This run uses the ASAP7 PDK with modified .lib files. The gates' delay, capacitance and power values were changed, so the results differ from those of the original ASAP7. The other PDK files (.lef, .gds, wire RC) are unchanged.

**src/rtl/riscv_ctrl_pkg.sv**
```systemverilog
// Shared encodings for the multi-cycle RV32 control path: FSM states,
// instruction classes, opcode/funct fields, ALU codes and mux selects.
package riscv_ctrl_pkg;

    typedef enum logic [3:0] {
        FETCH     = 4'd0,
        DECODE    = 4'd1,
        EXEC_I    = 4'd2,
        EXEC_R    = 4'd3,
        EXEC_LUI  = 4'd4,
        WB_ALU    = 4'd5,
        MEM_ADDR  = 4'd6,
        MEM_RD    = 4'd7,
        WB_MEM    = 4'd8,
        MEM_WR    = 4'd9,
        BRANCH    = 4'd10,
        JAL       = 4'd11,
        JALR_ADDR = 4'd12,
        JALR_LINK = 4'd13,
        TRAP      = 4'd14
    } state_e;

    typedef enum logic [3:0] {
        CLS_ADDI    = 4'd0,
        CLS_SLL     = 4'd1,
        CLS_LUI     = 4'd2,
        CLS_LBU     = 4'd3,
        CLS_SB      = 4'd4,
        CLS_BNE     = 4'd5,
        CLS_JAL     = 4'd6,
        CLS_JALR    = 4'd7,
        CLS_ILLEGAL = 4'd8
    } instr_class_e;

    // Opcodes
    localparam logic [6:0] OP_IMM    = 7'b0010011;
    localparam logic [6:0] OP_REG    = 7'b0110011;
    localparam logic [6:0] OP_LUI    = 7'b0110111;
    localparam logic [6:0] OP_LOAD   = 7'b0000011;
    localparam logic [6:0] OP_STORE  = 7'b0100011;
    localparam logic [6:0] OP_BRANCH = 7'b1100011;
    localparam logic [6:0] OP_JAL    = 7'b1101111;
    localparam logic [6:0] OP_JALR   = 7'b1100111;

    // funct3 / funct7 values of the supported instructions
    localparam logic [2:0] F3_ADDI = 3'b000;
    localparam logic [2:0] F3_SLL  = 3'b001;
    localparam logic [2:0] F3_LBU  = 3'b100;
    localparam logic [2:0] F3_SB   = 3'b000;
    localparam logic [2:0] F3_BNE  = 3'b001;
    localparam logic [2:0] F3_JALR = 3'b000;
    localparam logic [6:0] F7_ZERO = 7'b0000000;

    // ALU control codes
    localparam logic [2:0] ALU_ADD      = 3'b000;
    localparam logic [2:0] ALU_NE       = 3'b001;
    localparam logic [2:0] ALU_JAL_ADD  = 3'b010;
    localparam logic [2:0] ALU_JALR_ADD = 3'b011;
    localparam logic [2:0] ALU_LUI      = 3'b100;
    localparam logic [2:0] ALU_LBU      = 3'b101;
    localparam logic [2:0] ALU_SB_ADD   = 3'b110;
    localparam logic [2:0] ALU_SLL      = 3'b111;

    // Operand A select
    localparam logic [1:0] SRC_A_PC     = 2'b00;
    localparam logic [1:0] SRC_A_OLD_PC = 2'b01;
    localparam logic [1:0] SRC_A_RS1    = 2'b10;

    // Operand B select
    localparam logic [1:0] SRC_B_RS2  = 2'b00;
    localparam logic [1:0] SRC_B_IMM  = 2'b01;
    localparam logic [1:0] SRC_B_FOUR = 2'b10;

    // Immediate format
    localparam logic [2:0] IMM_I = 3'b000;
    localparam logic [2:0] IMM_S = 3'b001;
    localparam logic [2:0] IMM_B = 3'b010;
    localparam logic [2:0] IMM_J = 3'b011;
    localparam logic [2:0] IMM_U = 3'b100;

    // Register-file write-back source
    localparam logic [1:0] RES_ALUOUT = 2'b00;
    localparam logic [1:0] RES_MEM    = 2'b01;
    localparam logic [1:0] RES_ALU    = 2'b10;

    // Complete set of control outputs, so reset gating is a single mux
    typedef struct packed {
        logic [2:0] alu;
        logic [1:0] src_a;
        logic [1:0] src_b;
        logic [2:0] imm;
        logic [1:0] result;
        logic       pc_src;
        logic       addr_src;
        logic       mem_req;
        logic       mem_we;
        logic       ir_write;
        logic       pc_write;
        logic       reg_write;
    } ctrl_t;

    // Immediate format that the instruction class uses in DECODE
    function automatic logic [2:0] imm_for_class(input instr_class_e cls);
        logic [2:0] imm;
        case (cls)
            CLS_SB:  imm = IMM_S;
            CLS_BNE: imm = IMM_B;
            CLS_JAL: imm = IMM_J;
            CLS_LUI: imm = IMM_U;
            default: imm = IMM_I;
        endcase
        return imm;
    endfunction

endpackage

```
**src/rtl/instr_class_decode.sv**
```systemverilog
// Combinational classifier: maps an instruction word onto one of the
// supported instruction classes and flags anything else as illegal.
module instr_class_decode
    import riscv_ctrl_pkg::*;
#(
    parameter int DATA_WIDTH = 32
) (
    input  logic [DATA_WIDTH-1:0] instr,
    output instr_class_e          cls,
    output logic                  legal
);

    logic [6:0] opcode_s;
    logic [2:0] funct3_s;
    logic [6:0] funct7_s;
    logic       unused_fields_s;

    assign opcode_s = instr[6:0];
    assign funct3_s = instr[14:12];
    assign funct7_s = instr[31:25];
    // Register and immediate fields are irrelevant to classification
    assign unused_fields_s = ^{instr[24:15], instr[11:7]};

    // Opcode/funct match to instruction class
    always_comb begin
        cls = CLS_ILLEGAL;
        case (opcode_s)
            OP_IMM:    if (funct3_s == F3_ADDI) cls = CLS_ADDI; else cls = CLS_ILLEGAL;
            OP_REG:    if ((funct3_s == F3_SLL) && (funct7_s == F7_ZERO)) cls = CLS_SLL;
                       else cls = CLS_ILLEGAL;
            OP_LUI:    cls = CLS_LUI;
            OP_LOAD:   if (funct3_s == F3_LBU) cls = CLS_LBU; else cls = CLS_ILLEGAL;
            OP_STORE:  if (funct3_s == F3_SB) cls = CLS_SB; else cls = CLS_ILLEGAL;
            OP_BRANCH: if (funct3_s == F3_BNE) cls = CLS_BNE; else cls = CLS_ILLEGAL;
            OP_JAL:    cls = CLS_JAL;
            OP_JALR:   if (funct3_s == F3_JALR) cls = CLS_JALR; else cls = CLS_ILLEGAL;
            default:   cls = CLS_ILLEGAL;
        endcase
    end

    assign legal = (cls != CLS_ILLEGAL);

endmodule

```
**src/rtl/multicycle_control.sv**
```systemverilog
// Multi-cycle control FSM for the RV32 ALU subset. Moore outputs decoded
// from the state register, except the fetch write strobes (qualified by
// mem_ready) and the branch PC write (qualified by the ALU Zero flag).
module multicycle_control
    import riscv_ctrl_pkg::*;
#(
    parameter int DATA_WIDTH     = 32,
    parameter int ALU_CTRL_WIDTH = 3
) (
    input  logic                      clk,
    input  logic                      rst_n,
    input  logic [DATA_WIDTH-1:0]     instr,
    input  logic                      zero,
    input  logic                      mem_ready,
    output logic [ALU_CTRL_WIDTH-1:0] alu_control,
    output logic [1:0]                src_a_sel,
    output logic [1:0]                src_b_sel,
    output logic [2:0]                imm_src,
    output logic [1:0]                result_src,
    output logic                      pc_src,
    output logic                      addr_src,
    output logic                      mem_req,
    output logic                      mem_we,
    output logic                      ir_write,
    output logic                      pc_write,
    output logic                      reg_write,
    output logic                      illegal_instr,
    output logic [3:0]                state_dbg
);

    state_e       state_q, state_d;
    logic         illegal_q, illegal_d;
    instr_class_e cls_s;
    logic         legal_s;
    ctrl_t        ctrl_s;
    ctrl_t        ctrl_out_s;

    instr_class_decode #(
        .DATA_WIDTH (DATA_WIDTH)
    ) u_decode (
        .instr (instr),
        .cls   (cls_s),
        .legal (legal_s)
    );

    // State and sticky illegal flag; reset abandons any instruction in flight
    always_ff @(posedge clk or negedge rst_n) begin
        if (!rst_n) begin
            state_q   <= FETCH;
            illegal_q <= 1'b0;
        end else begin
            state_q   <= state_d;
            illegal_q <= illegal_d;
        end
    end

    // Next-state selection
    always_comb begin
        state_d = state_q;
        case (state_q)
            FETCH:    if (mem_ready) state_d = DECODE; else state_d = FETCH;
            DECODE: begin
                if (!legal_s) begin
                    state_d = TRAP;
                end else begin
                    case (cls_s)
                        CLS_ADDI: state_d = EXEC_I;
                        CLS_SLL:  state_d = EXEC_R;
                        CLS_LUI:  state_d = EXEC_LUI;
                        CLS_LBU:  state_d = MEM_ADDR;
                        CLS_SB:   state_d = MEM_ADDR;
                        CLS_BNE:  state_d = BRANCH;
                        CLS_JAL:  state_d = JAL;
                        CLS_JALR: state_d = JALR_ADDR;
                        default:  state_d = TRAP;
                    endcase
                end
            end
            EXEC_I:    state_d = WB_ALU;
            EXEC_R:    state_d = WB_ALU;
            EXEC_LUI:  state_d = WB_ALU;
            WB_ALU:    state_d = FETCH;
            MEM_ADDR: begin
                if (cls_s == CLS_LBU) state_d = MEM_RD;
                else if (cls_s == CLS_SB) state_d = MEM_WR;
                else state_d = TRAP;
            end
            MEM_RD:    if (mem_ready) state_d = WB_MEM; else state_d = MEM_RD;
            WB_MEM:    state_d = FETCH;
            MEM_WR:    if (mem_ready) state_d = FETCH; else state_d = MEM_WR;
            BRANCH:    state_d = FETCH;
            JAL:       state_d = FETCH;
            JALR_ADDR: state_d = JALR_LINK;
            JALR_LINK: state_d = FETCH;
            TRAP:      state_d = TRAP;
            default:   state_d = TRAP;
        endcase
    end

    // Illegal flag is set on the way into TRAP and only reset clears it
    always_comb begin
        illegal_d = illegal_q;
        if (state_d == TRAP) illegal_d = 1'b1;
        else illegal_d = illegal_q;
    end

    // Per-state control decode
    always_comb begin
        ctrl_s = '0;
        case (state_q)
            FETCH: begin
                ctrl_s.mem_req  = 1'b1;
                ctrl_s.addr_src = 1'b0;
                ctrl_s.src_a    = SRC_A_PC;
                ctrl_s.src_b    = SRC_B_FOUR;
                ctrl_s.alu      = ALU_ADD;
                ctrl_s.pc_src   = 1'b0;
                ctrl_s.ir_write = mem_ready;
                ctrl_s.pc_write = mem_ready;
            end
            DECODE: begin
                // ALUOut captures oldPC + imm as branch/jump target
                ctrl_s.src_a = SRC_A_OLD_PC;
                ctrl_s.src_b = SRC_B_IMM;
                ctrl_s.alu   = ALU_ADD;
                ctrl_s.imm   = imm_for_class(cls_s);
            end
            EXEC_I: begin
                ctrl_s.src_a = SRC_A_RS1;
                ctrl_s.src_b = SRC_B_IMM;
                ctrl_s.imm   = IMM_I;
                ctrl_s.alu   = ALU_ADD;
            end
            EXEC_R: begin
                ctrl_s.src_a = SRC_A_RS1;
                ctrl_s.src_b = SRC_B_RS2;
                ctrl_s.alu   = ALU_SLL;
            end
            EXEC_LUI: begin
                ctrl_s.src_b = SRC_B_IMM;
                ctrl_s.imm   = IMM_U;
                ctrl_s.alu   = ALU_LUI;
            end
            WB_ALU: begin
                ctrl_s.result    = RES_ALUOUT;
                ctrl_s.reg_write = 1'b1;
            end
            MEM_ADDR: begin
                ctrl_s.src_a = SRC_A_RS1;
                ctrl_s.src_b = SRC_B_IMM;
                ctrl_s.alu   = ALU_ADD;
                if (cls_s == CLS_SB) ctrl_s.imm = IMM_S; else ctrl_s.imm = IMM_I;
            end
            MEM_RD: begin
                ctrl_s.mem_req  = 1'b1;
                ctrl_s.addr_src = 1'b1;
                ctrl_s.mem_we   = 1'b0;
            end
            WB_MEM: begin
                ctrl_s.result    = RES_MEM;
                ctrl_s.alu       = ALU_LBU;
                ctrl_s.reg_write = 1'b1;
            end
            MEM_WR: begin
                ctrl_s.mem_req  = 1'b1;
                ctrl_s.mem_we   = 1'b1;
                ctrl_s.addr_src = 1'b1;
                ctrl_s.alu      = ALU_SB_ADD;
            end
            BRANCH: begin
                // Zero=0 means operands differ, so BNE is taken
                ctrl_s.src_a    = SRC_A_RS1;
                ctrl_s.src_b    = SRC_B_RS2;
                ctrl_s.alu      = ALU_NE;
                ctrl_s.pc_src   = 1'b1;
                ctrl_s.pc_write = ~zero;
            end
            JAL, JALR_LINK: begin
                // Link value oldPC + 4 goes straight to rd; PC takes ALUOut
                ctrl_s.src_a     = SRC_A_OLD_PC;
                ctrl_s.src_b     = SRC_B_FOUR;
                ctrl_s.alu       = ALU_JAL_ADD;
                ctrl_s.result    = RES_ALU;
                ctrl_s.reg_write = 1'b1;
                ctrl_s.pc_src    = 1'b1;
                ctrl_s.pc_write  = 1'b1;
            end
            JALR_ADDR: begin
                ctrl_s.src_a = SRC_A_RS1;
                ctrl_s.src_b = SRC_B_IMM;
                ctrl_s.imm   = IMM_I;
                ctrl_s.alu   = ALU_JALR_ADD;
            end
            TRAP:    ctrl_s = '0;
            default: ctrl_s = '0;
        endcase
    end

    // While reset is asserted every strobe and select is forced low at once
    assign ctrl_out_s = rst_n ? ctrl_s : '0;

    assign alu_control   = ctrl_out_s.alu;
    assign src_a_sel     = ctrl_out_s.src_a;
    assign src_b_sel     = ctrl_out_s.src_b;
    assign imm_src       = ctrl_out_s.imm;
    assign result_src    = ctrl_out_s.result;
    assign pc_src        = ctrl_out_s.pc_src;
    assign addr_src      = ctrl_out_s.addr_src;
    assign mem_req       = ctrl_out_s.mem_req;
    assign mem_we        = ctrl_out_s.mem_we;
    assign ir_write      = ctrl_out_s.ir_write;
    assign pc_write      = ctrl_out_s.pc_write;
    assign reg_write     = ctrl_out_s.reg_write;
    assign illegal_instr = rst_n & illegal_q;
    assign state_dbg     = state_q;

endmodule

```
**config.mk**
```make
export PLATFORM = asap7
export DESIGN_NAME = multicycle_control
export DESIGN_NICKNAME = d
export VERILOG_FILES = /design/src/rtl/riscv_ctrl_pkg.sv /design/src/rtl/instr_class_decode.sv /design/src/rtl/multicycle_control.sv
export SDC_FILE = /design/constraint.sdc
export NUM_CORES = 1
export LEC_CHECK = 0
export BC_NLDM_LIB_FILES = /design/modified/asap7sc7p5t_AO_RVT_FF_nldm_211120.lib /design/modified/asap7sc7p5t_INVBUF_RVT_FF_nldm_220122.lib /design/modified/asap7sc7p5t_OA_RVT_FF_nldm_211120.lib /design/modified/asap7sc7p5t_SIMPLE_RVT_FF_nldm_211120.lib /design/modified/asap7sc7p5t_SEQ_RVT_FF_nldm_220123.lib
export BUFFER_PORTS_ARGS = -buffer_cell BUFx2_ASAP7_75t_R
export CAP_MARGIN = 25
export CORE_ASPECT_RATIO = 1.5
export CORE_MARGIN = 0.5
export CORE_UTILIZATION = 51
export CORNER = BC
export CTS_CLUSTER_SIZE = 30
export DETAILED_ROUTE_END_ITERATION = 10
export PLACE_DENSITY = 0.87
export SLEW_MARGIN = 20
export SYNTH_ARGS = -nofsm -noshare
export SYNTH_HDL_FRONTEND = slang
export SYNTH_SLANG_ARGS = --single-unit
```
**constraint.sdc**
```tcl
# times in ps, capacitances in fF
create_clock -name clk -period 300 [get_ports clk]
set_input_delay 15 -clock clk [delete_from_list [all_inputs] [get_ports clk]]
set_output_delay 15 -clock clk [all_outputs]
set_load 1 [all_outputs]
```
**asap7_excerpts/config.mk**
```make
# From asap7/config.mk (excerpt)
# A value set with ?= is a default, which the design's own settings replace.
export DONT_USE_CELLS          = *x1p*_ASAP7* *xp*_ASAP7*
export DONT_USE_CELLS          += SDF* ICG*
export MIN_ROUTING_LAYER       ?= M2
export MIN_CLK_ROUTING_LAYER   ?= M4
export MAX_ROUTING_LAYER       ?= M7
```
**asap7_excerpts/tech.lef**
```lef
# From asap7/lef/asap7_tech_1x_201209.lef (excerpt)
LAYER M2
  TYPE ROUTING ;
  DIRECTION HORIZONTAL ;
  WIDTH 0.018 ;
  PITCH 0.045 0.036 ;
END M2
LAYER M3
  TYPE ROUTING ;
  DIRECTION VERTICAL ;
  PITCH 0.036 ;
  WIDTH 0.018 ;
END M3
LAYER M4
  TYPE ROUTING ;
  DIRECTION HORIZONTAL ;
  PITCH 0.048 ;
  WIDTH 0.024 ;
END M4
LAYER M5
  TYPE ROUTING ;
  DIRECTION VERTICAL ;
  PITCH 0.048 ;
  WIDTH 0.024 ;
END M5
LAYER M6
  TYPE ROUTING ;
  DIRECTION HORIZONTAL ;
  PITCH 0.064 ;
  WIDTH 0.032 ;
END M6
LAYER M7
  TYPE ROUTING ;
  DIRECTION VERTICAL ;
  PITCH 0.064 ;
  WIDTH 0.032 ;
  TYPE ROUTING ;
  DIRECTION VERTICAL ;
END M7
# From asap7/lef/asap7sc7p5t_28_R_1x_220121a.lef (excerpt)
SITE asap7sc7p5t
  CLASS CORE ;
  SIZE 0.054 BY 0.270 ;
END asap7sc7p5t
```
**asap7_excerpts/setRC.tcl**
```tcl
# From asap7/setRC.tcl (excerpt)
# kohm/um and fF/um, for estimates until the routed wires are extracted.
set_layer_rc -layer M2 -resistance 4.62311E-02 -capacitance 1.84542E-01
set_layer_rc -layer M3 -resistance 3.63251E-02 -capacitance 1.53955E-01
set_layer_rc -layer M4 -resistance 2.03083E-02 -capacitance 1.89434E-01
set_layer_rc -layer M5 -resistance 1.93005E-02 -capacitance 1.71593E-01
set_layer_rc -layer M6 -resistance 1.18619E-02 -capacitance 1.76146E-01
set_layer_rc -layer M7 -resistance 1.25311E-02 -capacitance 1.47030E-01
set_wire_rc -signal -resistance 3.23151E-02 -capacitance 1.73323E-01
set_wire_rc -clock -resistance 5.13971E-02 -capacitance 1.44549E-01
```
**asap7_excerpts/modified/cells.lib**
```liberty
/* modified .lib: these are not the original PDK's values */
/* An excerpt, not the whole library; the values are the modified ones that the flow read. It holds,
   for a selection of cell families, the type with the most total area after synthesis of run 1.
   Some cells of the worst setup path after synthesis of run 1 are included. Delay tables are given
   for some arcs of that path, cut to the rows and columns near its slews and loads. Where several
   tables fit an arc's edges, the slowest sets its delay; tables that set no delay on this path are
   left out. Further tables are examples, with their first few index points only. Units and nominal
   conditions, the same in each file, are given once. Other cells, attributes and tables are
   omitted. */
/* /design/modified/asap7sc7p5t_AO_RVT_FF_nldm_211120.lib (modified) */
library (asap7sc7p5t_AO_RVT_FF_nldm_211120) {
  delay_model : table_lookup;
  capacitive_load_unit (1,ff);
  leakage_power_unit : "1pW";
  time_unit : "1ps";
  voltage_unit : "1V";
  input_threshold_pct_fall : 50;
  input_threshold_pct_rise : 50;
  nom_voltage : 0.77;
  output_threshold_pct_fall : 50;
  output_threshold_pct_rise : 50;
  slew_lower_threshold_pct_fall : 10;
  slew_lower_threshold_pct_rise : 10;
  slew_upper_threshold_pct_fall : 90;
  slew_upper_threshold_pct_rise : 90;
  lu_table_template (delay_template_7x7_x1) {
    variable_1 : input_net_transition;
    variable_2 : total_output_net_capacitance;
  }
  power_lut_template (power_template_7x7_x1) {
    variable_1 : input_transition_time;
    variable_2 : total_output_net_capacitance;
  }
  cell (AO21x1_ASAP7_75t_R) {
    area : 0.08748;
    leakage_power () {
      value : 121.382;
    }
    pin (Y) {
      direction : output;
      function : "(A1 * A2) + (B)";
      internal_power () {
        related_pin : "B";
        when : "(!A1 * !A2)";
        rise_power (power_template_7x7_x1) {
          index_1 ("5, 10, 20");
          index_2 ("0.72, 1.44");
          values ( \
            "0.130791, 0.136944", \
            "0.124511, 0.129574", \
            "0.120834, 0.125424" \
          );
        }
      }
    }
    pin (A1) {
      direction : input;
      capacitance : 0.440206;
    }
    pin (A2) {
      direction : input;
      capacitance : 0.450263;
    }
    pin (B) {
      direction : input;
      capacitance : 0.450469;
    }
  }
  cell (AO31x2_ASAP7_75t_R) {
    area : 0.23328;
    pin (Y) {
      direction : output;
      function : "(A1 * A2 * A3) + (B)";
      timing () {
        related_pin : "A1";
        timing_sense : positive_unate;
        timing_type : combinational;
        cell_rise (delay_template_7x7_x1) {
          index_1 ("5, 10");
          index_2 ("1.44, 2.88, 5.76");
          values ( \
            "12.4452, 14.513, 18.0637", \
            "13.5767, 15.6449, 19.1444" \
          );
        }
      }
    }
    pin (A1) {
      direction : input;
      capacitance : 0.877993;
    }
    pin (A2) {
      direction : input;
      capacitance : 0.821946;
    }
    pin (A3) {
      direction : input;
      capacitance : 0.814796;
    }
    pin (B) {
      direction : input;
      capacitance : 0.707139;
    }
  }
}
/* /design/modified/asap7sc7p5t_INVBUF_RVT_FF_nldm_220122.lib (modified) */
library (asap7sc7p5t_INVBUF_RVT_FF_nldm_211120) {
  lu_table_template (delay_template_7x7_x1) {
    variable_1 : input_net_transition;
    variable_2 : total_output_net_capacitance;
  }
  cell (BUFx2_ASAP7_75t_R) {
    area : 0.0729;
    leakage_power () {
      value : 60.885;
    }
    pin (Y) {
      direction : output;
      function : "A";
    }
    pin (A) {
      direction : input;
      capacitance : 0.444322;
    }
  }
  cell (BUFx6f_ASAP7_75t_R) {
    area : 0.1458;
    pin (Y) {
      direction : output;
      function : "A";
      timing () {
        related_pin : "A";
        timing_sense : positive_unate;
        timing_type : combinational;
        cell_rise (delay_template_7x7_x1) {
          index_1 ("5, 10");
          index_2 ("2.88, 5.76");
          values ( \
            "8.94368, 10.3026", \
            "10.2042, 11.5562" \
          );
        }
      }
    }
    pin (A) {
      direction : input;
      capacitance : 1.02653;
    }
  }
  cell (INVx1_ASAP7_75t_R) {
    area : 0.04374;
    leakage_power () {
      value : 24.7883;
    }
    pin (Y) {
      direction : output;
      function : "!A";
      timing () {
        related_pin : "A";
        timing_sense : negative_unate;
        timing_type : combinational;
        cell_rise (delay_template_7x7_x1) {
          index_1 ("10, 20, 40");
          index_2 ("2.88, 5.76, 11.52");
          values ( \
            "10.0706, 16.1502, 28.2156", \
            "12.8594, 18.9423, 30.9694", \
            "17.1526, 24.4869, 36.7046" \
          );
        }
      }
    }
    pin (A) {
      direction : input;
      capacitance : 0.546973;
    }
  }
}
/* /design/modified/asap7sc7p5t_OA_RVT_FF_nldm_211120.lib (modified) */
library (asap7sc7p5t_OA_RVT_FF_nldm_211120) {
  lu_table_template (delay_template_7x7_x1) {
    variable_1 : input_net_transition;
    variable_2 : total_output_net_capacitance;
  }
  cell (OA21x2_ASAP7_75t_R) {
    area : 0.10206;
    leakage_power () {
      value : 126.681;
    }
    pin (Y) {
      direction : output;
      function : "(A1 * B) + (A2 * B)";
    }
    pin (A1) {
      direction : input;
      capacitance : 0.507053;
    }
    pin (A2) {
      direction : input;
      capacitance : 0.531762;
    }
    pin (B) {
      direction : input;
      capacitance : 0.521783;
    }
  }
  cell (OA31x2_ASAP7_75t_R) {
    area : 0.2187;
    pin (Y) {
      direction : output;
      function : "(A1 * B1) + (A2 * B1) + (A3 * B1)";
      timing () {
        related_pin : "B1";
        timing_sense : positive_unate;
        timing_type : combinational;
        when : "(A1 * !A2 * !A3)";
        cell_rise (delay_template_7x7_x1) {
          index_1 ("5, 10, 20, 40");
          index_2 ("1.44, 2.88");
          values ( \
            "17.5738, 19.8979", \
            "18.4168, 20.7271", \
            "20.0362, 22.3462", \
            "22.8178, 25.1678" \
          );
        }
      }
    }
    pin (A1) {
      direction : input;
      capacitance : 0.801024;
    }
    pin (A2) {
      direction : input;
      capacitance : 0.804556;
    }
    pin (A3) {
      direction : input;
      capacitance : 0.950126;
    }
    pin (B1) {
      direction : input;
      capacitance : 0.456054;
    }
  }
}
/* /design/modified/asap7sc7p5t_SIMPLE_RVT_FF_nldm_211120.lib (modified) */
library (asap7sc7p5t_SIMPLE_RVT_FF_nldm_250407) {
  lu_table_template (delay_template_7x7) {
    variable_1 : input_net_transition;
    variable_2 : total_output_net_capacitance;
  }
  power_lut_template (power_template_7x7) {
    variable_1 : input_transition_time;
    variable_2 : total_output_net_capacitance;
  }
  cell (AND2x2_ASAP7_75t_R) {
    area : 0.08748;
    cell_leakage_power : 64.8865;
    leakage_power () {
      value : 64.8865;
    }
    pin (Y) {
      direction : output;
      function : "(A * B)";
      internal_power () {
        related_pin : "B";
        rise_power (power_template_7x7) {
          index_1 ("5, 10");
          index_2 ("1.44, 2.88, 5.76");
          values ( \
            "0.704518, 0.728045, 0.750689", \
            "0.693865, 0.71443, 0.739365" \
          );
        }
      }
    }
    pin (A) {
      direction : input;
      capacitance : 0.605114;
    }
    pin (B) {
      direction : input;
      capacitance : 0.617402;
    }
  }
  cell (AND3x1_ASAP7_75t_R) {
    area : 0.08748;
    pin (Y) {
      direction : output;
      function : "(A * B * C)";
      timing () {
        related_pin : "B";
        timing_sense : positive_unate;
        timing_type : combinational;
        cell_rise (delay_template_7x7) {
          index_1 ("10, 20, 40");
          index_2 ("0.72, 1.44, 2.88, 5.76");
          values ( \
            "16.1239, 18.4872, 22.5397, 29.8216", \
            "17.8172, 20.1935, 24.2542, 31.5333", \
            "20.2743, 22.7149, 26.8684, 34.3046" \
          );
        }
      }
    }
    pin (A) {
      direction : input;
      capacitance : 0.699055;
    }
    pin (B) {
      direction : input;
      capacitance : 0.655318;
    }
    pin (C) {
      direction : input;
      capacitance : 0.690596;
    }
  }
  cell (MAJx2_ASAP7_75t_R) {
    area : 0.13122;
    cell_leakage_power : 124.44;
    leakage_power () {
      value : 124.44;
    }
    pin (Y) {
      direction : output;
      function : "(A * B) + (A * C) + (B * C)";
      timing () {
        related_pin : "A";
        timing_sense : positive_unate;
        timing_type : combinational;
        cell_rise (delay_template_7x7) {
          index_1 ("5, 10, 20");
          index_2 ("1.44, 2.88, 5.76");
          values ( \
            "16.4109, 18.9499, 23.2933", \
            "17.8372, 20.3722, 24.7051", \
            "20.6586, 23.1861, 27.5089" \
          );
        }
      }
    }
    pin (A) {
      direction : input;
      capacitance : 0.640286;
    }
    pin (B) {
      direction : input;
      capacitance : 1.21318;
    }
    pin (C) {
      direction : input;
      capacitance : 1.04475;
    }
  }
  cell (NAND2x1_ASAP7_75t_R) {
    area : 0.08748;
    cell_leakage_power : 107.344;
    leakage_power () {
      value : 107.344;
    }
    pin (Y) {
      direction : output;
      function : "(!A) + (!B)";
      timing () {
        related_pin : "A";
        timing_sense : negative_unate;
        timing_type : combinational;
        cell_rise (delay_template_7x7) {
          index_1 ("5, 10, 20");
          index_2 ("0.72, 1.44, 2.88");
          values ( \
            "5.19581, 6.53732, 9.14503", \
            "6.29397, 7.64349, 10.269", \
            "8.23718, 9.8429, 12.5719" \
          );
        }
      }
    }
    pin (A) {
      direction : input;
      capacitance : 0.830815;
    }
    pin (B) {
      direction : input;
      capacitance : 0.832023;
    }
  }
  cell (NOR2x1_ASAP7_75t_R) {
    area : 0.08748;
    cell_leakage_power : 32.111;
    leakage_power () {
      value : 32.111;
    }
    pin (Y) {
      direction : output;
      function : "(!A * !B)";
      timing () {
        related_pin : "A";
        timing_sense : negative_unate;
        timing_type : combinational;
        cell_rise (delay_template_7x7) {
          index_1 ("5, 10, 20");
          index_2 ("0.72, 1.44");
          values ( \
            "5.90341, 7.54702", \
            "6.96379, 8.65986", \
            "8.3299, 10.3521" \
          );
        }
      }
    }
    pin (A) {
      direction : input;
      capacitance : 1.18749;
    }
    pin (B) {
      direction : input;
      capacitance : 1.20357;
    }
  }
  cell (OR3x1_ASAP7_75t_R) {
    area : 0.08748;
    cell_leakage_power : 57.5173;
    leakage_power () {
      value : 57.5173;
    }
    pin (Y) {
      direction : output;
      function : "(A) + (B) + (C)";
      timing () {
        related_pin : "C";
        timing_sense : positive_unate;
        timing_type : combinational;
        cell_rise (delay_template_7x7) {
          index_1 ("5, 10");
          index_2 ("0.72, 1.44");
          values ( \
            "10.2445, 12.2362", \
            "11.6666, 13.6476" \
          );
        }
      }
    }
    pin (A) {
      direction : input;
      capacitance : 0.53603;
    }
    pin (B) {
      direction : input;
      capacitance : 0.502813;
    }
    pin (C) {
      direction : input;
      capacitance : 0.52994;
    }
  }
  cell (TIEHIx1_ASAP7_75t_R) {
    area : 0.04374;
    cell_leakage_power : 0.856198;
    leakage_power () {
      value : 0.856198;
    }
    pin (H) {
      direction : output;
      function : "1";
    }
  }
  cell (XOR2x2_ASAP7_75t_R) {
    area : 0.16038;
    cell_leakage_power : 151.411;
    leakage_power () {
      value : 151.411;
    }
    pin (Y) {
      direction : output;
      function : "(A * !B) + (!A * B)";
      timing () {
        related_pin : "A";
        timing_sense : non_unate;
        timing_type : combinational;
        cell_rise (delay_template_7x7) {
          index_1 ("5, 10, 20");
          index_2 ("1.44, 2.88");
          values ( \
            "28.6345, 31.8392", \
            "30.4534, 33.6632", \
            "33.6167, 36.8292" \
          );
        }
      }
    }
    pin (A) {
      direction : input;
      capacitance : 0.726953;
    }
    pin (B) {
      direction : input;
      capacitance : 0.78967;
    }
  }
}
/* /design/modified/asap7sc7p5t_SEQ_RVT_FF_nldm_220123.lib (modified) */
library (asap7sc7p5t_SEQ_RVT_FF_nldm_220123) {
  lu_table_template (delay_template_7x7) {
    variable_1 : input_net_transition;
    variable_2 : total_output_net_capacitance;
  }
  power_lut_template (passive_power_template_7x1) {
    variable_1 : input_transition_time;
  }
  cell (DFFASRHQNx1_ASAP7_75t_R) {
    area : 0.37908;
    leakage_power () {
      value : 173.511;
    }
    pin (QN) {
      direction : output;
      function : "IQN";
      timing () {
        related_pin : "CLK";
        timing_sense : non_unate;
        timing_type : rising_edge;
        cell_fall (delay_template_7x7) {
          index_1 ("5, 10");
          index_2 ("1.44, 2.88");
          values ( \
            "46.9112, 54.2377", \
            "48.6944, 56.0216" \
          );
        }
      }
    }
    pin (CLK) {
      direction : input;
      capacitance : 0.382396;
      internal_power () {
        when : "(!D * !RESETN * !SETN * !QN)";
        rise_power (passive_power_template_7x1) {
          index_1 ("5, 10, 20");
          values ( \
            "0.38802, 0.382406, 0.376968" \
          );
        }
      }
    }
    pin (D) {
      direction : input;
      capacitance : 0.473806;
    }
    pin (RESETN) {
      direction : input;
      capacitance : 0.610211;
    }
    pin (SETN) {
      direction : input;
      capacitance : 0.88499;
    }
    ff (IQN,IQNN) {
      clear : "!SETN";
      clocked_on : "CLK";
      next_state : "!D";
      preset : "!RESETN";
    }
  }
}
```
# results with the modified .lib
=== Word level (Yosys, flattened, before mapping) ===
Memory sizes are Yosys's and may differ from the RTL's.
Index checks and enable logic that the tools add are counted.

* Bits in registers: 5
* Memory bits (read-only): 32
* Bits of input ports: 36
* Output and inout bits: 24
* Word-level logic and storage cells: 78
* Memories: 1

* Equal/unequal tests: 30
* Mux-type cells: 29
* Bitwise gates (word level): 2
* Reductions and logical operators: 14

{| class="wikitable"
|+ Memory list
! name !! depth !! width !! rd ports !! clocked after memory_dff !! write ports !! line !! text
|-
| (name not given) || 8 || 4 || 1 || 0 || 0 || multicycle_control.sv:66 || <nowiki>case (cls_s)</nowiki>
|}

{| class="wikitable"
|+ Operator list
! operator !! number
|-
| $pmux 4 s8 || 2
|-
| $mux 4 || 11
|-
| $eq 4x3->1 const B || 7
|-
| $eq 4x4->1 const B || 7
|-
| $eq 7x6->1 const B || 3
|-
| $eq 7x7->1 const B || 3
|-
| $pmux 3 s7 || 1
|-
| $mux 19 || 1
|-
| $eq 4x2->1 const B || 4
|-
| $pmux 2 s2 || 4
|-
| $reduce_or 5->1 || 3
|-
| $pmux 3 s4 || 1
|-
| $reduce_or 3->1 || 4
|-
| $pmux 3 s3 || 1
|-
| $eq 7x2->1 const B || 1
|-
| $eq 7x5->1 const B || 1
|-
| $logic_not 7->1 || 1
|-
| $mux 1 || 6
|-
| $eq 4x1->1 const B || 1
|-
| $logic_not 4->1 || 1
|-
| $ne 4x4->1 const B || 1
|-
| $reduce_or 2->1 || 2
|-
| $reduce_or 4->1 || 1
|-
| $eq 3x1->1 const B || 1
|-
| 7 further kinds || 7
|}

=== Logic depth before layout (Yosys ltp) ===
Gate-level depths: netlist of run 1.

* Depth after elaboration: 9
* Gate-level depth with buffers: 9
* Depth with buffers taken out: 7

=== Modules after synthesis ===
From an unflattened synthesis of run 1, not the netlist that was laid out.

* Cell total of the unflattened synthesis: 173
* Area total of the unflattened synthesis: 18.400 µm²

{| class="wikitable"
|+ By module, submodules not included
! module !! times used !! cells an instance !! area each (µm²)
|-
| multicycle_control || 1 || 118 || 13.384
|-
| instr_class_decode || 1 || 55 || 5.016
|}

=== Worst setup path before layout of run 1 ===
OpenSTA, ideal clock, no wires.

* Path type: reg2reg
* From: register state_q[0] (netlist: state_dbg[0])
* To: register illegal_q
* Setup time: 16.9 ps
* Arrival: 159.9 ps
* Required time: 283.1 ps
* Setup slack: 123.2 ps
* Stages on the path, launching flop included: 8
* Clock period less this slack: 176.8 ps
* Cells stage by stage: DFFASRHQNx1 > INVx1 > AND3x1 > AND2x2 > OA31x2 > OR3x1 > BUFx6f > AO31x2

* Word-level cells in the longest chain between the ends: 4
* Elaborated cells on any way between the ends: 18

{| class="wikitable"
|+ Ends and longest elaborated chain
! item !! line !! text
|-
| from (decl) || multicycle_control.sv:31 || <nowiki>state_e state_q, state_d;</nowiki>
|-
| from (signal assigned) || multicycle_control.sv:52 || <nowiki>state_q <= state_d;</nowiki>
|-
| $eq 4x4->1, or another cell as far along || multicycle_control.sv:60 || <nowiki>case (state_q)</nowiki>
|-
| $reduce_or 5->1 (no line) / $reduce_or 3->1 (equally long branches) || -- ||
|-
| $pmux 4 s8 (*) || multicycle_control.sv:60 ||
|-
| net state_d[2] || multicycle_control.sv:31 ||
|-
| $eq 4x4->1 (*) || multicycle_control.sv:103 || <nowiki>if (state_d == TRAP) illegal_d = 1'b1;</nowiki>
|-
| to (signal assigned) || multicycle_control.sv:53 || <nowiki>illegal_q <= illegal_d;</nowiki>
|-
| to (decl) || multicycle_control.sv:32 || <nowiki>logic illegal_q, illegal_d;</nowiki>
|}

The timed path passes the listed nets; every way through them passes the cells marked *.
A chain may end at the register's enable or synchronous reset.

=== Final worst setup path of run 1 ===
* From: register state_q[3] (netlist: state_dbg[3])
* To: output port pc_src

* Word-level cells in the longest chain between the ends: 4
* Elaborated cells on any way between the ends: 6

{| class="wikitable"
|+ Ends and longest elaborated chain
! item !! line !! text
|-
| $eq 4x4->1 || multicycle_control.sv:110 || <nowiki>case (state_q)</nowiki>
|-
| $reduce_or 3->1 (no line) (*) || -- ||
|-
| $mux 1 (*) || multicycle_control.sv:110 ||
|-
| $mux 19 (*) || multicycle_control.sv:200 || <nowiki>assign ctrl_out_s = rst_n ? ctrl_s : '0;</nowiki>
|-
| to (decl) || multicycle_control.sv:20 || <nowiki>output logic pc_src,</nowiki>
|}

Mark *: on every way between the ends. The rest lies on a longest branch, timed or not.

=== The excerpt's cells in the synthesized netlist of run 1 ===
{| class="wikitable"
|+ Instances and area
! library cell !! number !! total area (µm²)
|-
| DFFASRHQNx1 || 5 || 1.895
|-
| AND2x2 || 17 || 1.487
|-
| AND3x1 || 17 || 1.487
|-
| AO21x1 || 11 || 0.962
|-
| INVx1 || 20 || 0.875
|-
| OR3x1 || 9 || 0.787
|-
| OA21x2 || 7 || 0.714
|-
| BUFx2 || 9 || 0.656
|-
| NAND2x1 || 5 || 0.437
|-
| NOR2x1 || 4 || 0.350
|-
| XOR2x2 || 2 || 0.321
|-
| AO31x2 || 1 || 0.233
|-
| OA31x2 || 1 || 0.219
|-
| BUFx6f || 1 || 0.146
|-
| MAJx2 || 1 || 0.131
|-
| TIEHIx1 || 1 || 0.044
|-
| other types (16) || 38 || 4.199
|-
| total || 149 || 14.944
|}

=== Slew, load and delay along the worst setup path after synthesis of run 1 ===
OpenSTA, ideal clock, no wires.

* Path type: reg2reg
* Clock arrival at the launching flip-flop: 0.0 ps

{| class="wikitable"
|+ Arcs
! library cell !! pins !! transitions !! input slew (ps) !! output load (fF) !! cell delay (ps)
|-
| DFFASRHQNx1 || CLK->QN || rise->fall || 0.0 || 2.25 || 49.3
|-
| INVx1 || A->Y || fall->rise || 27.2 || 5.23 || 19.7
|-
| AND3x1 || B->Y || rise->rise || 28.6 || 1.83 || 22.4
|-
| AND2x2 || B->Y || rise->rise || 14.4 || 4.11 || 19.6
|-
| OA31x2 || B1->Y || rise->rise || 15.0 || 0.52 || 17.8
|-
| OR3x1 || C->Y || rise->rise || 5.9 || 1.03 || 11.3
|-
| BUFx6f || A->Y || rise->rise || 8.2 || 1.34 || 9.0
|-
| AO31x2 || A1->Y || rise->rise || 3.8 || 0.47 || 10.8
|}

* Arrival: 159.9 ps
* Required time: 283.1 ps
* Setup slack: 123.2 ps

# results with the modified .lib
==> run_results.csv, run 1 <==
group,metric,value,unit
run_status,outcome,"finished, final reports clean",
route,first_iter_violations,44,
critical_path,crit_fanout,14,
die,coreArea,28.3,sq um
synthesis,syn_avg_cell_area,0.100,sq um
route,wl_m4,23,um
clock_tree,cts_sinks,5,
timing,rsz0062_at_grt,"no",
global_route,grt_pass1_vias,1434,
die,floorplan.initialDensity,0.527,
power,p_total,366,uW
layout,stdcell_count,240,
synthesis,synth_area,14.9,sq um
synthesis,synthTopCellsByArea,"DFFASRHQNx1 (13%), AND2x2 (10%), AND3x1 (10%)",
route,drc,0,
critical_path,cp_slowest_cell,"DFFASRHQNx1",
route,routed_wl,326,um
route,vias,1435,
clock_tree,cts_tree,"built",
timing,min_period,218,ps
power,p_switching,151,uW
synthesis,synth_cell_types,32,
synthesis,yosysTopAreaCellShare,0.127,
synthesis,netlist_instances,149,
clock_tree,cts_buffers,3,
route,wl_m3,197,um
die,num_rows,24,
critical_path,critPathCaptureType,"output pin",
die,io_pins,60,
route,via_per_inst,5.98,
synthesis,yosys_warnings,1,
layout,final_layout_size_suffix_gt1_frac,0.453,
timing,setup_viol,0,
timing,tns,0,ps
clock_tree,clk_latency,19,ps
global_route,grt_pass1_wl,542,um
power,vdd_ir_drop_max,7.56,mV
die,die_w,5.42,um
synthesis,synth_flop_cell,"DFFASRHQNx1",
critical_path,cp_data_required_time,285,ps
critical_path,arrival,203,ps
power,power_frac_clock,0.066,
synthesis,ys_ff_latch,5,
power,seqPwrFrac,0.176,
power,swShare,0.413,
global_route,grt_use_total,0.0981,
critical_path,cp_slowest_stage_delay,80,ps
timing,timing.fmax,4600,MHz
placement,gp_congestion,0.481,
timing,slew_headroom,0.723,
layout,fin_nets,229,
clock_tree,htreeDepth,1,
layout,n_antenna_cell,0,
power,p_leak,10.9,nW
die,die_y,7.63,um
placement,io_buffers,44,
placement,dp_hpwl,283,um
clock_tree,clockRootBuffer,"BUFx2",
clock_tree,cts_resized,0,
clock_tree,cts_max_path_buffers,2,
synthesis,synth_top_area_cell,"DFFASRHQNx1",
timing,fin_crit_sh,0.725,
power,p_comb_frac,0.759,
route,wire_per_inst,1.36,um
timing,drv_slew,0,
power,power_density,19000,nW/um^2
route,wl_m2,96,um
global_route,grt_max_degree,21,
critical_path,path_class,"reg2out",
timing,worstMarginPinSlew,88.7,ps
timing,hold_viol,0,
critical_path,crit_chain,"INVx1, AND2x2, AND3x1, OR2x2, BUFx2",
worst_hold_path,hold_class,"in2async",
critical_path,worstSetupStartpointType,"flop",
job,cap_violations,0,
synthesis,yosysMostFrequentCell,"INVx1",
route,top_layer,"M5",
route,postRouteAntennaNets,0,
global_route,gr-total-overflow,0,
layout,area_growth,28.9,%
clock_tree,clkTransAtPathRegs,6,ps
synthesis,yosysSeqAreaShare,0.127,
timing,skew,0.533,ps
synthesis,synth_common_cells,"INVx1 (20), AND2x2 (17), AND3x1 (17)",
power,cellInternalPower,214,uW
route,drt_pre_antenna_iters,3,
synthesis,async_reset_ff_frac,1.00,
placement,placed_cells,235,
die,die-area,41.3,sq um
## area by class of cell
cell class              count  area, sq um
well taps                  48         1.40
clock buffers               4        0.292
flip-flops and latches      5         1.90
multi-input cells         111         11.1
fillers                   171         9.08
repair buffers             47         3.46
inverters                  20        0.875
tie cells                   5        0.219
## worst paths after layout
path                                end          from  slack (ps)  cells past startpoint
hold / removal             state_dbg[2]         rst_n           2                      2
min in group clk           state_dbg[3]     mem_ready          27                      4
max in group asynchronous  state_dbg[1]         rst_n         286                      2
setup / recovery                 pc_src  state_dbg[3]          82                      5
hold reg to reg               illegal_q     illegal_q          42                      2
setup reg to reg              illegal_q  state_dbg[2]         107                      5
## registers in the layout (all words and copies together) (netlist names)
name / count
illegal_q: 1
state_dbg: 4
## cells by family (layout without fill, tap and decap cells)
logic type,count (synthesis),count (layout),synth area share
simple gates,75,75,0.465
xor+xnor,2,2,0.0215
flops,5,5,0.127
compound gates,33,33,0.249
buf+inv,32,71,0.126
other cells,1,5,0.00293
fa+ha+maj,1,1,0.00878
## power groups by stage
stage / clock, mW / combinational, mW / sequential, mW
after global routing: 0.0249 / 0.288 / 0.0649
final: 0.0240 / 0.277 / 0.0642
after floorplan: 0 / 0.252 / 0.0523
after global placement: 0 / 0.272 / 0.0639
after detailed placement: 0 / 0.276 / 0.0644
after CTS: 0.0241 / 0.277 / 0.0641
## placed cells by master (no fill, tap or decap), drive strengths merged
cell type	n
AO221	1
INV	20
NAND2	5
BUF	51
NOR3	1
OR4	7
MAJ	1
OA211	1
OA31	1
AOI21	2
NOR2	4
AND5	3
OA21	7
TIEHI	5
OAI21	3
AO31	1
OR2	5
AO32	4
OR5	1
AOI22	1
AND4	6
AO21	11
AO22	1
DFFASRHQN	5
AND3	17
AND2	17
XOR2	2
OR3	9
## what timing repair did
item	in CTS	in global routing
setup buffers	0	0
hold buffers	1	0
endpoints found under the hold margin	5	0
## layer usage
layer,vias to the layer above,global-route usage
M1,608,-
M2,745,0.173
M5,0,0.0229
M3,67,0.251
M4,15,0.00854
M6,0,0
M7,-,0
## critical path: cells and delay by family, from the launching register on
| kind | cells | cell delay [ps] |
|---|---|---|
| DFF | 1 | 80 |
| and+or+nand+nor | 3 | 59 |
| buffers and inverters | 2 | 43 |
## stage by stage
step | utilization | area (sq um) | setup slack (ps) | hold slack [ps]
after global placement | 0.667 | 18.9 | 108 | 15.5
final | 0.680 | 19.3 | 82.4 | 1.57
after detailed placement | 0.667 | 18.9 | 106 | 15.2
after CTS | 0.680 | 19.3 | 84.6 | 1.60
after floorplan | - | 15.1 | 123 | -4.61
after global routing | 0.680 | 19.3 | 76.9 | 1.77
No activity file was read; power rests on OpenSTA's default activity.
==> inputs of run 2 (changes only) <==
--- a/config.mk
+++ b/config.mk
@@ -10,11 +10,11 @@
 export CAP_MARGIN = 25
 export CORE_ASPECT_RATIO = 1.5
 export CORE_MARGIN = 0.5
-export CORE_UTILIZATION = 51
+export CORE_UTILIZATION = 43
 export CORNER = BC
 export CTS_CLUSTER_SIZE = 30
 export DETAILED_ROUTE_END_ITERATION = 10
-export PLACE_DENSITY = 0.87
+export PLACE_DENSITY = 0.79
 export SLEW_MARGIN = 20
 export SYNTH_ARGS = -nofsm -noshare
 export SYNTH_HDL_FRONTEND = slang
==> constraint.sdc (replaced) <==
# times in ps, capacitances in fF
create_clock -name clk -period 190 [get_ports clk]
set_input_delay 9.5 -clock clk [delete_from_list [all_inputs] [get_ports clk]]
set_output_delay 9.5 -clock clk [all_outputs]
set_load 1 [all_outputs]
# results with the modified .lib
==> run 2 against run 1 <==
Compared with the run above: routed wire length down 1.5%; flip-flop and latch count unchanged; utilization down 8.6 points; highest routed layer unchanged; cell count up 3.8%; first-iteration DRC count down 48%; via count up 4.0%; worst setup slack worse by 73 ps; combinational power up 73%; critical path depth unchanged; clock skew about the same; hold slack better by 9.9 ps.
==> run_results.csv, run 2 (synthesis results as in run 1) <==
group,metric,value,unit
run_status,outcome,"finished, final reports clean",
timing,timing.fmax,5530,MHz
route,routed_wl,321,um
power,seqPwrFrac,0.132,
layout,fin_nets,234,
layout,n_antenna_cell,0,
layout,layout_commonest_cell,"BUFx2",
layout,final_layout_size_suffix_gt1_frac,0.467,
layout,layout_common_cells,"BUFx2 (50), INVx1 (20), AND2x2 (17), AND3x1 (17), AO21x1 (11)",
global_route,grt_pass1_wl,540,um
die,die-area,47.8,sq um
die,floorplan.initialDensity,0.448,
power,cellInternalPower,354,uW
global_route,grt_pass1_vias,1376,
route,drt_pre_antenna_iters,2,
placement,placed_cells,243,
job,cap_violations,0,
critical_path,cp_slowest_cell,"DFFASRHQNx1",
clock_tree,htreeDepth,1,
route,first_iter_violations,23,
clock_tree,cts_sinks,5,
clock_tree,cts_buffers,3,
route,via_per_inst,6.00,
route,drc,0,
timing,min_period,181,ps
die,die_w,5.81,um
placement,gp_congestion,0.478,
timing,slew_headroom,0.898,
power,p_leak,11.2,nW
layout,stdcell_count,249,
power,swShare,0.406,
route,postRouteAntennaNets,0,
timing,timing.hold.ws,11.5,ps
critical_path,crit_fanout,9,
global_route,gr-total-overflow,0,
power,p_switching,242,uW
clock_tree,cts_max_path_buffers,2,
timing,tns,0,ps
global_route,grt_use_total,0.0831,
route,wire_per_inst,1.29,um
placement,io_buffers,44,
critical_path,cp_data_required_time,181,ps
timing,drv_slew,0,
clock_tree,cts_resized,0,
timing,setup_viol,0,
placement,dp_hpwl,270,um
timing,rsz0062_at_grt,"no",
layout,largest_reg_flops,4,
critical_path,cp_slowest_stage_delay,53,ps
critical_path,path_class,"reg2out",
clock_tree,post-cts-setup-buffers,0,
critical_path,critPathCaptureType,"output pin",
power,vdd_ir_drop_max,11.4,mV
route,vias,1493,
critical_path,worstSetupStartpointType,"flop",
clock_tree,clockRootBuffer,"BUFx2",
timing,fin_crit_sh,0.952,
critical_path,arrival,171,ps
clock_tree,postCtsHoldBufs,2,
timing,hold_viol,0,
timing,skew,0.543,ps
die,num_rows,26,
worst_hold_path,hold_class,"in2async",
layout,area_growth,32.5,%
critical_path,crit_chain,"BUFx3, XOR2x2, AND3x1, OR2x2, BUFx2",
clock_tree,cts_tree,"built",
clock_tree,clk_latency,19,ps
clock_tree,clkTransAtPathRegs,6,ps
power,p_comb_frac,0.804,
global_route,grt_max_degree,17,
power,power_frac_clock,0.064,
power,power_density,30100,nW/um^2
die,io_pins,60,
die,die_y,8.22,um
die,coreArea,33.4,sq um
timing,worstMarginPinSlew,32.5,ps
[run 2: layout make-up]
cell class	count	area (sq um)
fill	212	13.6
multi-input combinational	111	11.1
timing repair buffer	52	3.88
sequential	5	1.90
tap	52	1.52
inverter	20	0.875
clock buffer	4	0.292
tie	5	0.219
[run 2: through the flow]
stage	worst slack (ps)	area, sq um	util	total power [mW]
2_1_floorplan	13.2	15.1	-	0.481
3_3_place_gp	20.4	19.4	0.580	0.552
3_5_place_dp	20.2	19.4	0.580	0.555
4_1_cts	10.2	19.8	0.594	0.595
5_1_grt	5.82	19.8	0.594	0.617
6_report	9.13	19.8	0.594	0.596
[run 2: routing by layer]
metal	part of all wire	routed length [um]	GRT usage	vias to the layer above
M7	0	0	0	-
M6	0	0	0	0
M5	0.022	7	0.0188	0
M4	0.078	25	0.0114	14
M3	0.60	192	0.220	91
M2	0.30	96	0.139	770
M1	-	-	-	618
[run 2: critical path: cells and delay by family, from the launching register on]
| family | cells | cell delay (ps) |
|---|---|---|
| XOR/XNOR | 1 | 30 |
| AND/OR/NAND/NOR | 2 | 38 |
| flip-flops | 1 | 53 |
| buffers and inverters | 2 | 30 |
[run 2: power groups by stage]
stage	registers (mW)	logic, mW	clock network, mW
floorplan	0.0826	0.398	0
global placement	0.0785	0.474	0
detailed placement	0.0791	0.476	0
CTS	0.0786	0.478	0.0381
global route	0.0790	0.497	0.0403
finish	0.0786	0.479	0.0379
[run 2: path summary, 6_finish.rpt]
path	start	cells after the start	slack [ps]	to
max	state_dbg[1]	5	9	pc_src
min	rst_n	3	11	state_dbg[0]
max reg2reg	state_dbg[2]	6	29	illegal_q
min reg2reg	illegal_q	2	42	illegal_q
max in group asynchronous	rst_n	3	163	state_dbg[2]
min in group clk	mem_ready	4	21	state_dbg[3]
